## config.mk

```make
export PLATFORM = asap7
export DESIGN_NAME = chamber_ctrl
export DESIGN_NICKNAME = d
export VERILOG_FILES = /design/src/rtl/chamber_ctrl.sv
export SDC_FILE = /design/constraint.sdc
export NUM_CORES = 1
export LEC_CHECK = 0
export ABC_AREA = 1
export BUFFER_PORTS_ARGS = -buffer_cell BUFx2_ASAP7_75t_R
export CAP_MARGIN = 40
export CORE_ASPECT_RATIO = 1.5
export CORE_MARGIN = 1
export CORE_UTILIZATION = 57
export CORNER = BC
export CTS_BUF_LIST = BUFx2_ASAP7_75t_R BUFx4_ASAP7_75t_R BUFx8_ASAP7_75t_R
export DETAILED_ROUTE_END_ITERATION = 7
export PLACE_DENSITY = 0.89
export SYNTH_ARGS = -nofsm -noshare
export SYNTH_HDL_FRONTEND = slang
export SYNTH_SLANG_ARGS = --single-unit
```

## constraint.sdc

```tcl
# times in ps, capacitances in fF
create_clock -name clk -period 590 [get_ports clk]
set_input_delay 147.5 -clock clk [delete_from_list [all_inputs] [get_ports clk]]
set_output_delay 147.5 -clock clk [all_outputs]
set_load 2 [all_outputs]
```

## src/rtl/chamber_ctrl.sv

```systemverilog
// ---------------------------------------------------------------------------
// chamber_ctrl
//
// Sequences one airlock chamber through EVACUATED -> PRESSURIZING ->
// PRESSURIZED -> EVACUATING -> EVACUATED, with an integrated duration counter.
// Durations are programmable at the start of each transition. A transition
// can be reversed mid-way (if enabled). done/err pulses are provided for a
// supervising FSM.
//
// Parameters:
//   CNT_W         width of duration inputs, internal counter, remaining
//   PRESS_CYCLES  pressurize duration used when press_time == 0
//   EVAC_CYCLES   evacuate duration used when evac_time == 0
//   ALLOW_REVERSE 1: opposite request mid-transition reverses it
//                 0: opposite request mid-transition is rejected with err
//
// Ports:
//   clk             in   system clock, rising edge
//   rst             in   asynchronous reset, active-low
//   pressurize_req  in   level request to pressurize
//   evacuate_req    in   level request to evacuate
//   press_time      in   pressurize duration (0 selects PRESS_CYCLES)
//   evac_time       in   evacuate duration (0 selects EVAC_CYCLES)
//   pressurized     out  chamber is PRESSURIZED
//   evacuated       out  chamber is EVACUATED
//   busy            out  chamber is PRESSURIZING or EVACUATING
//   remaining       out  cycles left in current transition, 0 when stable
//   done            out  one-cycle pulse on entering a stable state
//   err             out  one-cycle pulse when a request is rejected
// ---------------------------------------------------------------------------
module chamber_ctrl #(
    parameter int CNT_W         = 8,
    parameter int PRESS_CYCLES  = 6,
    parameter int EVAC_CYCLES   = 6,
    parameter int ALLOW_REVERSE = 1
) (
    input  logic             clk,
    input  logic             rst,
    input  logic             pressurize_req,
    input  logic             evacuate_req,
    input  logic [CNT_W-1:0] press_time,
    input  logic [CNT_W-1:0] evac_time,
    output logic             pressurized,
    output logic             evacuated,
    output logic             busy,
    output logic [CNT_W-1:0] remaining,
    output logic             done,
    output logic             err
);

    typedef enum logic [1:0] {
        ST_EVACUATED    = 2'd0,
        ST_PRESSURIZING = 2'd1,
        ST_PRESSURIZED  = 2'd2,
        ST_EVACUATING   = 2'd3
    } state_t;

    localparam logic [CNT_W-1:0] CNT_ZERO  = '0;
    localparam logic [CNT_W-1:0] CNT_ONE   = CNT_W'(1);
    localparam logic [CNT_W-1:0] PRESS_DEF = CNT_W'(PRESS_CYCLES);
    localparam logic [CNT_W-1:0] EVAC_DEF  = CNT_W'(EVAC_CYCLES);
    localparam bit               REV_EN    = (ALLOW_REVERSE != 0);

    state_t           state;
    state_t           state_next;
    logic [CNT_W-1:0] cnt;
    logic [CNT_W-1:0] cnt_next;
    logic [CNT_W-1:0] len;
    logic [CNT_W-1:0] len_next;
    logic             done_q;
    logic             done_next;
    logic             err_q;
    logic             err_next;

    // Helper terms used by the next-state logic
    logic             both_req;
    logic             opposite_req;
    logic [CNT_W-1:0] press_len;
    logic [CNT_W-1:0] evac_len;
    logic [CNT_W-1:0] elapsed;
    logic [CNT_W-1:0] reverse_len;
    state_t           target_state;
    state_t           reverse_state;

    assign both_req  = pressurize_req & evacuate_req;
    assign press_len = (press_time != CNT_ZERO) ? press_time : PRESS_DEF;
    assign evac_len  = (evac_time  != CNT_ZERO) ? evac_time  : EVAC_DEF;

    // Request pointing away from the current transition's target.
    assign opposite_req  = (state == ST_PRESSURIZING) ? evacuate_req : pressurize_req;
    assign target_state  = (state == ST_PRESSURIZING) ? ST_PRESSURIZED : ST_EVACUATED;
    assign reverse_state = (state == ST_PRESSURIZING) ? ST_EVACUATING : ST_PRESSURIZING;

    // Reversal length is the portion of the transition already covered.
    // A reversal on the very first busy cycle (cnt == len) would give zero,
    // which the counter cannot represent as an active transition, so it is
    // held at one cycle.
    assign elapsed     = len - cnt;
    assign reverse_len = (elapsed == CNT_ZERO) ? CNT_ONE : elapsed;

    // -----------------------------------------------------------------------
    // State register
    // -----------------------------------------------------------------------
    always_ff @(posedge clk or negedge rst) begin
        if (!rst) begin
            state  <= ST_EVACUATED;
            cnt    <= CNT_ZERO;
            len    <= CNT_ZERO;
            done_q <= 1'b0;
            err_q  <= 1'b0;
        end else begin
            state  <= state_next;
            cnt    <= cnt_next;
            len    <= len_next;
            done_q <= done_next;
            err_q  <= err_next;
        end
    end

    // -----------------------------------------------------------------------
    // Next-state logic
    // -----------------------------------------------------------------------
    always_comb begin
        state_next = state;
        cnt_next   = cnt;
        len_next   = len;
        done_next  = 1'b0;
        err_next   = 1'b0;

        unique case (state)
            ST_EVACUATED: begin
                if (both_req) begin
                    err_next = 1'b1;
                end else if (pressurize_req) begin
                    state_next = ST_PRESSURIZING;
                    cnt_next   = press_len;
                    len_next   = press_len;
                end
            end

            ST_PRESSURIZED: begin
                if (both_req) begin
                    err_next = 1'b1;
                end else if (evacuate_req) begin
                    state_next = ST_EVACUATING;
                    cnt_next   = evac_len;
                    len_next   = evac_len;
                end
            end

            default: begin
                if (REV_EN && opposite_req && !both_req) begin
                    state_next = reverse_state;
                    cnt_next   = reverse_len;
                    len_next   = reverse_len;
                end else begin
                    // A rejected request (both high, or opposite with
                    // reversal disabled) flags err but never stalls the
                    // count. err wins over done if both land together.
                    err_next = opposite_req;
                    if (cnt == CNT_ONE) begin
                        state_next = target_state;
                        cnt_next   = CNT_ZERO;
                        done_next  = !opposite_req;
                    end else begin
                        cnt_next = cnt - CNT_ONE;
                    end
                end
            end
        endcase
    end

    // -----------------------------------------------------------------------
    // Output decode (registered state and counter only)
    // -----------------------------------------------------------------------
    always_comb begin
        evacuated   = (state == ST_EVACUATED);
        pressurized = (state == ST_PRESSURIZED);
        busy        = (state == ST_PRESSURIZING) || (state == ST_EVACUATING);
        remaining   = cnt;
        done        = done_q;
        err         = err_q;
    end

endmodule

```

==> results of run 1 <==
## cell usage in the layout, fill, tap and decap left out, types with 2 or more instances in the layout
cell type,count
AND2x2,6
AND3x1,8
AO21x1,20
AO21x2,3
AO22x1,8
AOI21x1,13
BUFx2,35
DFFASRHQNx1,20
INVx1,31
INVx2,5
INVx3,2
NAND2x1,31
NAND3x1,4
NOR2x1,33
NOR2x2,3
OA211x2,3
OA21x2,2
OA22x2,3
OAI21x1,17
OR4x1,4
TIEHIx1,20
XNOR2x2,7
XOR2x2,11
## registers in the layout (all words and copies together), names as in the netlist
register	cells
len	8
remaining	8
state	2
done	1
err	1
## worst max-delay path, delay by kind of cell, from the launching register on
kind                   cells  cell delay [ps]
buffers and inverters      2               52
and+or+nand+nor            1               28
DFF                        1               71
## path summary, 6_finish.rpt
kind                       startpoint      endpoint  slack, ps
min reg2reg                    len[7]        len[7]         42
max reg2reg                  state[0]        len[1]        323
min                            len[7]        len[7]         42
max                          state[0]   pressurized        251
max in group asynchronous         rst        len[5]        457
min in group asynchronous         rst  remaining[1]        116
## through the flow
step / hold WS [ps] / cells
floorplan: 38.1 / 274
global placement: 39.4 / 358
detailed placement: 41.0 / 358
CTS: 41.4 / 362
global route: 42.5 / 362
finish: 41.6 / 362
## cells by family after synthesis
group / after synthesis / synth area share [%]
xor+xnor: 18 / 9.51
simple gates: 95 / 29.6
flops: 20 / 25.0
other cells: 1 / 0.144
fa+ha+maj: 1 / 0.672
compound gates: 70 / 25.5
buf+inv: 50 / 9.60
## area by class of cell
type / count / area share, %
clock buffer: 3 / 0.632
timing repair buffer: 32 / 6.75
clock inverter: 1 / 0.211
multi-input combinational: 184 / 57.3
tie: 20 / 2.53
inverter: 38 / 5.23
sequential: 20 / 21.9
tap: 64 / 5.40
## per-layer routing
| layer | GRT usage [%] | up-vias | wire length (um) |
|---|---|---|---|
| M4 | 1.70 | 17 | 47 |
| M3 | 21.0 | 130 | 345 |
| M1 | - | 888 | - |
| M7 | 0 | - | 0 |
| M6 | 0 | 0 | 0 |
| M5 | 2.93 | 0 | 24 |
| M2 | 15.1 | 1170 | 175 |
==> results.yml, run 1 <==
run_status:
  outcome: "completed"
place:
  dp_hpwl_um: 519
  post-place-ws_ps: 268
  place.gp.congestion: 0.580
  port_buffers: 32
  dpl_cell_area_um2: 34.3
floorplanning:
  rows: 32
  fp.dieArea_um2: 87.1
  dieWidth_um: 7.96
  start_util_pct: 59.7
  die_y_um: 10.9
  coreArea_um2: 50.9
  ios: 33
timing:
  tns_ps: 0
  setup_slack_ps: 251
  hold_viol: 0
  relSlewSlack_pct: 76.9
  fmax_mhz: 2950
  rsz0062_at_grt: "no"
  final.setup_skew_ps: 3.86
  setup_viol: 0
  slew_viol_final: 0
  period_share_pct: 57.5
  worst_slew_pin_slew_ps: 74.0
  layout_min_cycle_time_ps: 339
clocking:
  cts_max_path_buffers: 2
  cts_tree: "done"
  path_clk_slew_ps: 27
  clock-root-buffer: "BUFx2"
  cts_hold_buffers: 0
  postCtsResizedCells: 0
  htree_num_levels: 1
  clkSinkCount: 20
  clk_latency_ps: 35
  postCtsSetupBuffers: 0
  tritoncts.num_buffers: 3
synth:
  yosysSeqAreaShare_pct: 25.0
  netlist.area_leader.share_pct: 25.0
  yosys_warnings: 1
  synth_top_area_cell: "DFFASRHQNx1"
  synth_common_cells: "NOR2x1, INVx1, NAND2x1"
  synth.most_common_cell: "NOR2x1"
  synth-seq-cells: 20
  async_flop_share_pct: 100
  synthTopCellsByArea: "DFFASRHQNx1, NOR2x1, NAND2x1, OAI21x1, XOR2x2"
  avgSynthCellArea_um2: 0.119
  ys.flop_type: "DFFASRHQNx1"
  netlist_instances: 255
  yosysUniqueCellTypes: 34
  syn_area_um2: 30.4
hold_path:
  holdPathStages: 1
  hp-class: "reg2reg"
grt:
  grt_overflow: 0
  grt_pass1_wl_um: 945
  grt_pass1_vias: 2146
  grt_start_max_net_pins: 21
  grt_usage_pct: 8.61
routing:
  routedWlPerCell_um: 1.64
  routed_wirelength_um: 593
  drtIter0Drc: 48
  detail-route-antenna-nets: 0
  dr_total_vias: 2205
  via_per_inst: 6.09
  drc_errors: 0
  dr.pass1.iters: 4
critical_path:
  crit_arrival_ps: 192
  reg2regPathDepth: 10
  critPathMaxStageDelay_ps: 71
  start_kind: "register"
  crit_slowest_cell: "DFFASRHQNx1"
  path_cells: "INVx4, NOR2x1, BUFx2"
  end_kind: "primary output"
  worst-path-max-fanout: 13
  path_class: "reg2out"
  crit_required_ps: 443
layout:
  utilization_pct: 68.0
  area_growth_pct: 13.9
  num_antenna_cells: 0
  nets: 320
  register_area_um2: 7.58
  fin_area_um2: 34.6
  nFillCells: 276
  multi_input_area_um2: 19.8
  drive_gt1_share_pct: 28.2
job:
  cap_viol_max_count: 0
Power of run 1 is left out: the tool's default activity adds up to more than one toggle a clock period on the data nets, which glitch-free logic cannot reach.
==> run 2, diff against run 1 <==
==> config.mk (replaced) <==
export PLATFORM = asap7
export DESIGN_NAME = chamber_ctrl
export DESIGN_NICKNAME = d
export VERILOG_FILES = /design/src/rtl/chamber_ctrl.sv
export SDC_FILE = /design/constraint.sdc
export NUM_CORES = 1
export LEC_CHECK = 0
export ABC_AREA = 0
export BUFFER_PORTS_ARGS = -buffer_cell BUFx2_ASAP7_75t_R
export CAP_MARGIN = 40
export CORE_ASPECT_RATIO = 1.5
export CORE_MARGIN = 1
export CORE_UTILIZATION = 54
export CORNER = BC
export CTS_BUF_LIST = BUFx2_ASAP7_75t_R BUFx4_ASAP7_75t_R BUFx8_ASAP7_75t_R
export DETAILED_ROUTE_END_ITERATION = 7
export PLACE_DENSITY = 0.88
export SYNTH_ARGS = -nofsm -noshare
export SYNTH_HDL_FRONTEND = slang
export SYNTH_SLANG_ARGS = --single-unit
==> constraint.sdc (replaced) <==
# times in ps, capacitances in fF
create_clock -name clk -period 290 [get_ports clk]
set_input_delay 72.5 -clock clk [delete_from_list [all_inputs] [get_ports clk]]
set_output_delay 72.5 -clock clk [all_outputs]
set_load 2 [all_outputs]
==> results.yml, run 2 <==
run_status:
  outcome: "completed"
routing:
  via_per_inst: 6.57
  detail-route-antenna-nets: 0
  routed_wirelength_um: 595
  route.m3.wl_um: 351
  wl_m4_um: 42
  drc_errors: 0
  drtIter0Drc: 70
  routedWlPerCell_um: 1.81
  wl_m2_um: 185
  dr_total_vias: 2161
  dr.pass1.iters: 4
timing:
  holdWs_ps: 40.2
  fmax_mhz: 3750
  rsz0062_at_grt: "no"
  relSlewSlack_pct: 76.8
  final.setup_skew_ps: 4.01
  tns_ps: 0
  worst_slew_pin_slew_ps: 74.4
  period_share_pct: 92.1
  slew_viol_final: 0
  hold_viol: 0
  layout_min_cycle_time_ps: 267
  setup_viol: 0
synth:
  yosysSeqAreaShare_pct: 26.8
  avgSynthCellArea_um2: 0.133
  yosysUniqueCellTypes: 44
  ys.flop_type: "DFFASRHQNx1"
  netlist.area_leader.share_pct: 26.8
  async_flop_share_pct: 100
  syn_area_um2: 28.3
  synth-xor-area-share_pct: 9.79
  synth-seq-cells: 20
  synth_comb_area_leader: "compound AO/OA/AOI/OAI gates"
  synthTopCellsByArea: "DFFASRHQNx1, NAND2x1, XNOR2x2, AO21x1, OA211x2"
  yosys.area_share.simple_pct: 23.4
  synth-compound-area-share_pct: 28.8
  synth_top_area_cell: "DFFASRHQNx1"
  yosys.area_share.adder_pct: 2.11
  yosys_warnings: 1
  netlist_instances: 212
  synth_common_cells: "DFFASRHQNx1, NAND2x1, INVx1"
critical_path:
  crit_required_ps: 315
  worst-path-max-fanout: 6
  start_kind: "register"
  end_kind: "register"
  crit_arrival_ps: 292
  path_class: "reg2reg"
power_and_ir_drop:
  power_density_mw_per_mm2: 41200
  p_leak_nw: 17.9
  max-vdd-ir-drop_mv: 15.3
grt:
  grt_overflow: 0
  grt_pass1_vias: 2086
  grt_start_max_net_pins: 21
  grt_usage_pct: 8.86
  grt_pass1_wl_um: 963
hold_path:
  hp-class: "in2async"
clocking:
  cts_hold_buffers: 0
  clkSinkCount: 20
  path_clk_slew_ps: 27
  clk_latency_ps: 36
  cts_tree: "done"
  postCtsResizedCells: 0
  clock-root-buffer: "BUFx2"
  postCtsSetupBuffers: 0
  tritoncts.num_buffers: 3
  htree_num_levels: 1
  cts_max_path_buffers: 2
job:
  cap_viol_max_count: 0
floorplanning:
  coreArea_um2: 50.4
  rows: 32
  fp.dieArea_um2: 85.9
  ios: 33
  dieWidth_um: 7.91
  start_util_pct: 56.2
  die_y_um: 10.9
layout:
  drive_gt1_share_pct: 41.9
  fin_cells: 329
  nets: 287
  area_growth_pct: 17.2
  mostFrequentLayoutCells: "BUFx2, NAND2x1, DFFASRHQNx1, TIEHIx1, INVx1"
  final_common_cell: "BUFx2"
  num_antenna_cells: 0
  nFillCells: 274
place:
  dp.cells: 325
  place.gp.congestion: 0.566
  dp_hpwl_um: 497
  port_buffers: 32
## run 2: changes by cell type in the layout (fill, tap and decap cells not counted), moves of 7 or more
cell     change
AO221x1      +7
NAND2x1     -11
INVx1       -12
OA211x2      +7
BUFx3        +7
OA21x2       +8
NOR2x1      -28
AOI21x1     -10
OAI21x1     -11
## run 2: final timing paths
kind / startpoint / slack, ps / cells past startpoint / end
max in group asynchronous: rst / 234 / 1 / len[3]
setup reg to reg: remaining[0] / 23 / 9 / remaining[0]
hold / removal: rst / 40 / 1 / len[1]
hold reg to reg: len[6] / 51 / 1 / len[6]
setup / recovery: remaining[0] / 23 / 9 / remaining[0]
min in group clk: pressurize_req / 49 / 2 / err
## run 2: layout make-up
class | instances | area [um^2] | area share, %
Multi-Input combinational cell | 155 | 18.2 | 54.7
Sequential cell | 20 | 7.58 | 22.9
Timing Repair Buffer | 39 | 2.95 | 8.88
Tap cell | 64 | 1.87 | 5.63
Inverter | 27 | 1.46 | 4.40
Tie cell | 20 | 0.875 | 2.64
Clock buffer | 3 | 0.219 | 0.659
Clock inverter | 1 | 0.0729 | 0.220
## run 2: cell families after synthesis
family                     after synthesis
DFF                                     20
xor gates and xnor gates                17
buffers and inverters                   36
AOI/OAI and AO/OA                       68
other                                    1
adders and majority gates                4
and+or+nand+nor                         66
## run 2: worst max-delay path, cell delays in order (launching register included)
cell and delay [ps]:
DFFASRHQNx1 63, INVx8 11, AND2x2 17, FAx1 18
MAJx2 27, MAJx2 23, XNOR2x2 22, AND5x2 27
AND4x1 26, OA211x2 21
## run 2: through the flow
step	power, W	area [um^2]	utilization [%]	setup WS [ps]
3_3_place_gp	0.00130	32.9	65.2	30.3
4_1_cts	0.00136	33.2	65.8	24.6
2_1_floorplan	0.00120	29.1	-	37.0
5_1_grt	0.00141	33.2	65.8	19.3
3_5_place_dp	0.00131	32.9	65.2	27.0
6_report	0.00137	33.2	65.8	23.0
## run 2: routing by layer
metal  GRT usage [%]  part of all wire [%]
M7                 0                     0
M6                 0                     0
M5              2.58                   2.5
M4              1.61                   7.1
M3              21.3                    59
M2              16.6                    31
## run 2: power by group
part	switching [W]	internal [W]	total [W]
clock	0.0000362	0.0000161	0.0000523
sequential	0.0000982	0.000182	0.000281
combinational	0.000491	0.000542	0.00103
Power figures use the tool's default switching activity.
==> run 3, diff against run 2 <==
==> config.mk (replaced) <==
export PLATFORM = asap7
export DESIGN_NAME = chamber_ctrl
export DESIGN_NICKNAME = d
export VERILOG_FILES = /design/src/rtl/chamber_ctrl.sv
export SDC_FILE = /design/constraint.sdc
export NUM_CORES = 1
export LEC_CHECK = 0
export ABC_AREA = 0
export CAP_MARGIN = 40
export CORE_ASPECT_RATIO = 1.5
export CORE_MARGIN = 1
export CORE_UTILIZATION = 57
export CORNER = BC
export CTS_BUF_LIST = BUFx2_ASAP7_75t_R BUFx4_ASAP7_75t_R BUFx8_ASAP7_75t_R
export DETAILED_ROUTE_END_ITERATION = 7
export DONT_BUFFER_PORTS = 1
export PLACE_DENSITY = 0.86
export SYNTH_ARGS = -nofsm -noshare
export SYNTH_HDL_FRONTEND = slang
export SYNTH_SLANG_ARGS = --single-unit
==> results.yml, run 3 (synthesis gave the netlist of run 2 again) <==
run_status:
  outcome: "completed"
clocking:
  clkSinkCount: 20
  tritoncts.num_buffers: 3
  cts_tree: "done"
  path_clk_slew_ps: 30
  htree_num_levels: 1
  cts_max_path_buffers: 2
  clock-root-buffer: "BUFx2"
  cts_hold_buffers: 0
  clk_latency_ps: 37
  postCtsSetupBuffers: 0
  postCtsResizedCells: 0
critical_path:
  crit_top_cell: "MAJx2"
  worst-path-max-fanout: 6
  start_kind: "register"
  crit_arrival_ps: 291
  crit_slowest_cell: "DFFASRHQNx1"
  end_kind: "register"
  critPathMaxStageDelay_ps: 62
  path_cells: "INVx8, AND2x2, FAx1, MAJx2, MAJx2, XNOR2x2, AND5x2, AND4x1, OA211x2"
  crit_required_ps: 315
  path_class: "reg2reg"
timing:
  rsz0062_at_grt: "no"
  period_share_pct: 91.8
  relSlewSlack_pct: 76.8
  setup_viol: 0
  final.setup_skew_ps: 4.80
  slew_viol_final: 0
  fmax_mhz: 3760
  worst_slew_pin_slew_ps: 74.3
  tns_ps: 0
  hold_viol: 0
  layout_min_cycle_time_ps: 266
grt:
  grt_pass1_wl_um: 886
  grt_usage_pct: 8.43
  grt_overflow: 0
  grt_start_max_net_pins: 21
  grt_pass1_vias: 1916
floorplanning:
  die_y_um: 10.6
  dieWidth_um: 7.75
  start_util_pct: 59.1
  rows: 31
  ios: 33
  coreArea_um2: 47.9
  fp.dieArea_um2: 82.4
routing:
  routedWlPerCell_um: 1.87
  dr.pass1.iters: 4
  drc_errors: 0
  via_per_inst: 7.04
  routed_wirelength_um: 552
  dr_total_vias: 2076
  detail-route-antenna-nets: 0
  drtIter0Drc: 58
layout:
  area_growth_pct: 8.96
  fin_cells: 295
  drive_gt1_share_pct: 33.9
  utilization_pct: 64.4
  num_antenna_cells: 0
  mostFrequentLayoutCells: "NAND2x1, DFFASRHQNx1, TIEHIx1"
  nets: 255
place:
  port_buffers: 0
  dp_hpwl_um: 454
  dp.cells: 291
  place.gp.congestion: 0.592
hold_path:
  hp-class: "in2async"
job:
  cap_viol_max_count: 0
[run 3: metal layers]
layer	routed length [um]	GRT usage, %	vias up
M7	0	0	-
M6	0	0	0
M5	19	2.52	0
M4	64	2.77	15
M3	305	19.6	169
M2	164	15.7	1123
M1	-	-	769
[run 3: final cells by class]
cell class                      count  area (um^2)
Fill cell                         247         17.1
Inverter                           27         1.46
Tie cell                           20        0.875
Tap cell                           62         1.81
Clock buffer                        3        0.219
Sequential cell                    20         7.58
Timing Repair Buffer                7        0.671
Multi-Input combinational cell    155         18.2
Clock inverter                      1       0.0729
[run 3: worst max-delay path, delay by kind of cell (launching register included)]
family	cells	cell delay [ps]
AND/OR/NAND/NOR	3	70
flip-flops	1	62
XOR/XNOR	1	22
adder cells (fa/ha/maj)	3	68
buffers and inverters	1	12
AO/OA/AOI/OAI	1	21
[run 3: path summary, 6_finish.rpt]
check,start,endpoint,slack [ps],depth (start not counted)
setup / recovery,remaining[0],len[0],24,9
hold / removal,rst,len[5],14,0
setup reg to reg,remaining[0],len[0],24,9
hold reg to reg,len[6],len[6],51,1
max in group asynchronous,rst,len[3],261,0
min in group clk,pressurize_req,err,33,1
[run 3: per-stage QoR]
| step | worst slack (ps) | hold WS [ps] | instance area, um^2 |
|---|---|---|---|
| after global placement | 28.8 | 50.5 | 30.5 |
| after CTS | 24.5 | 14.8 | 30.8 |
| after global routing | 19.4 | 13.3 | 30.8 |
| after detailed placement | 26.9 | 50.5 | 30.5 |
| final | 23.8 | 14.3 | 30.8 |
| after floorplan | 37.0 | 48.2 | 29.1 |
Power of run 3 is left out for the same reason.
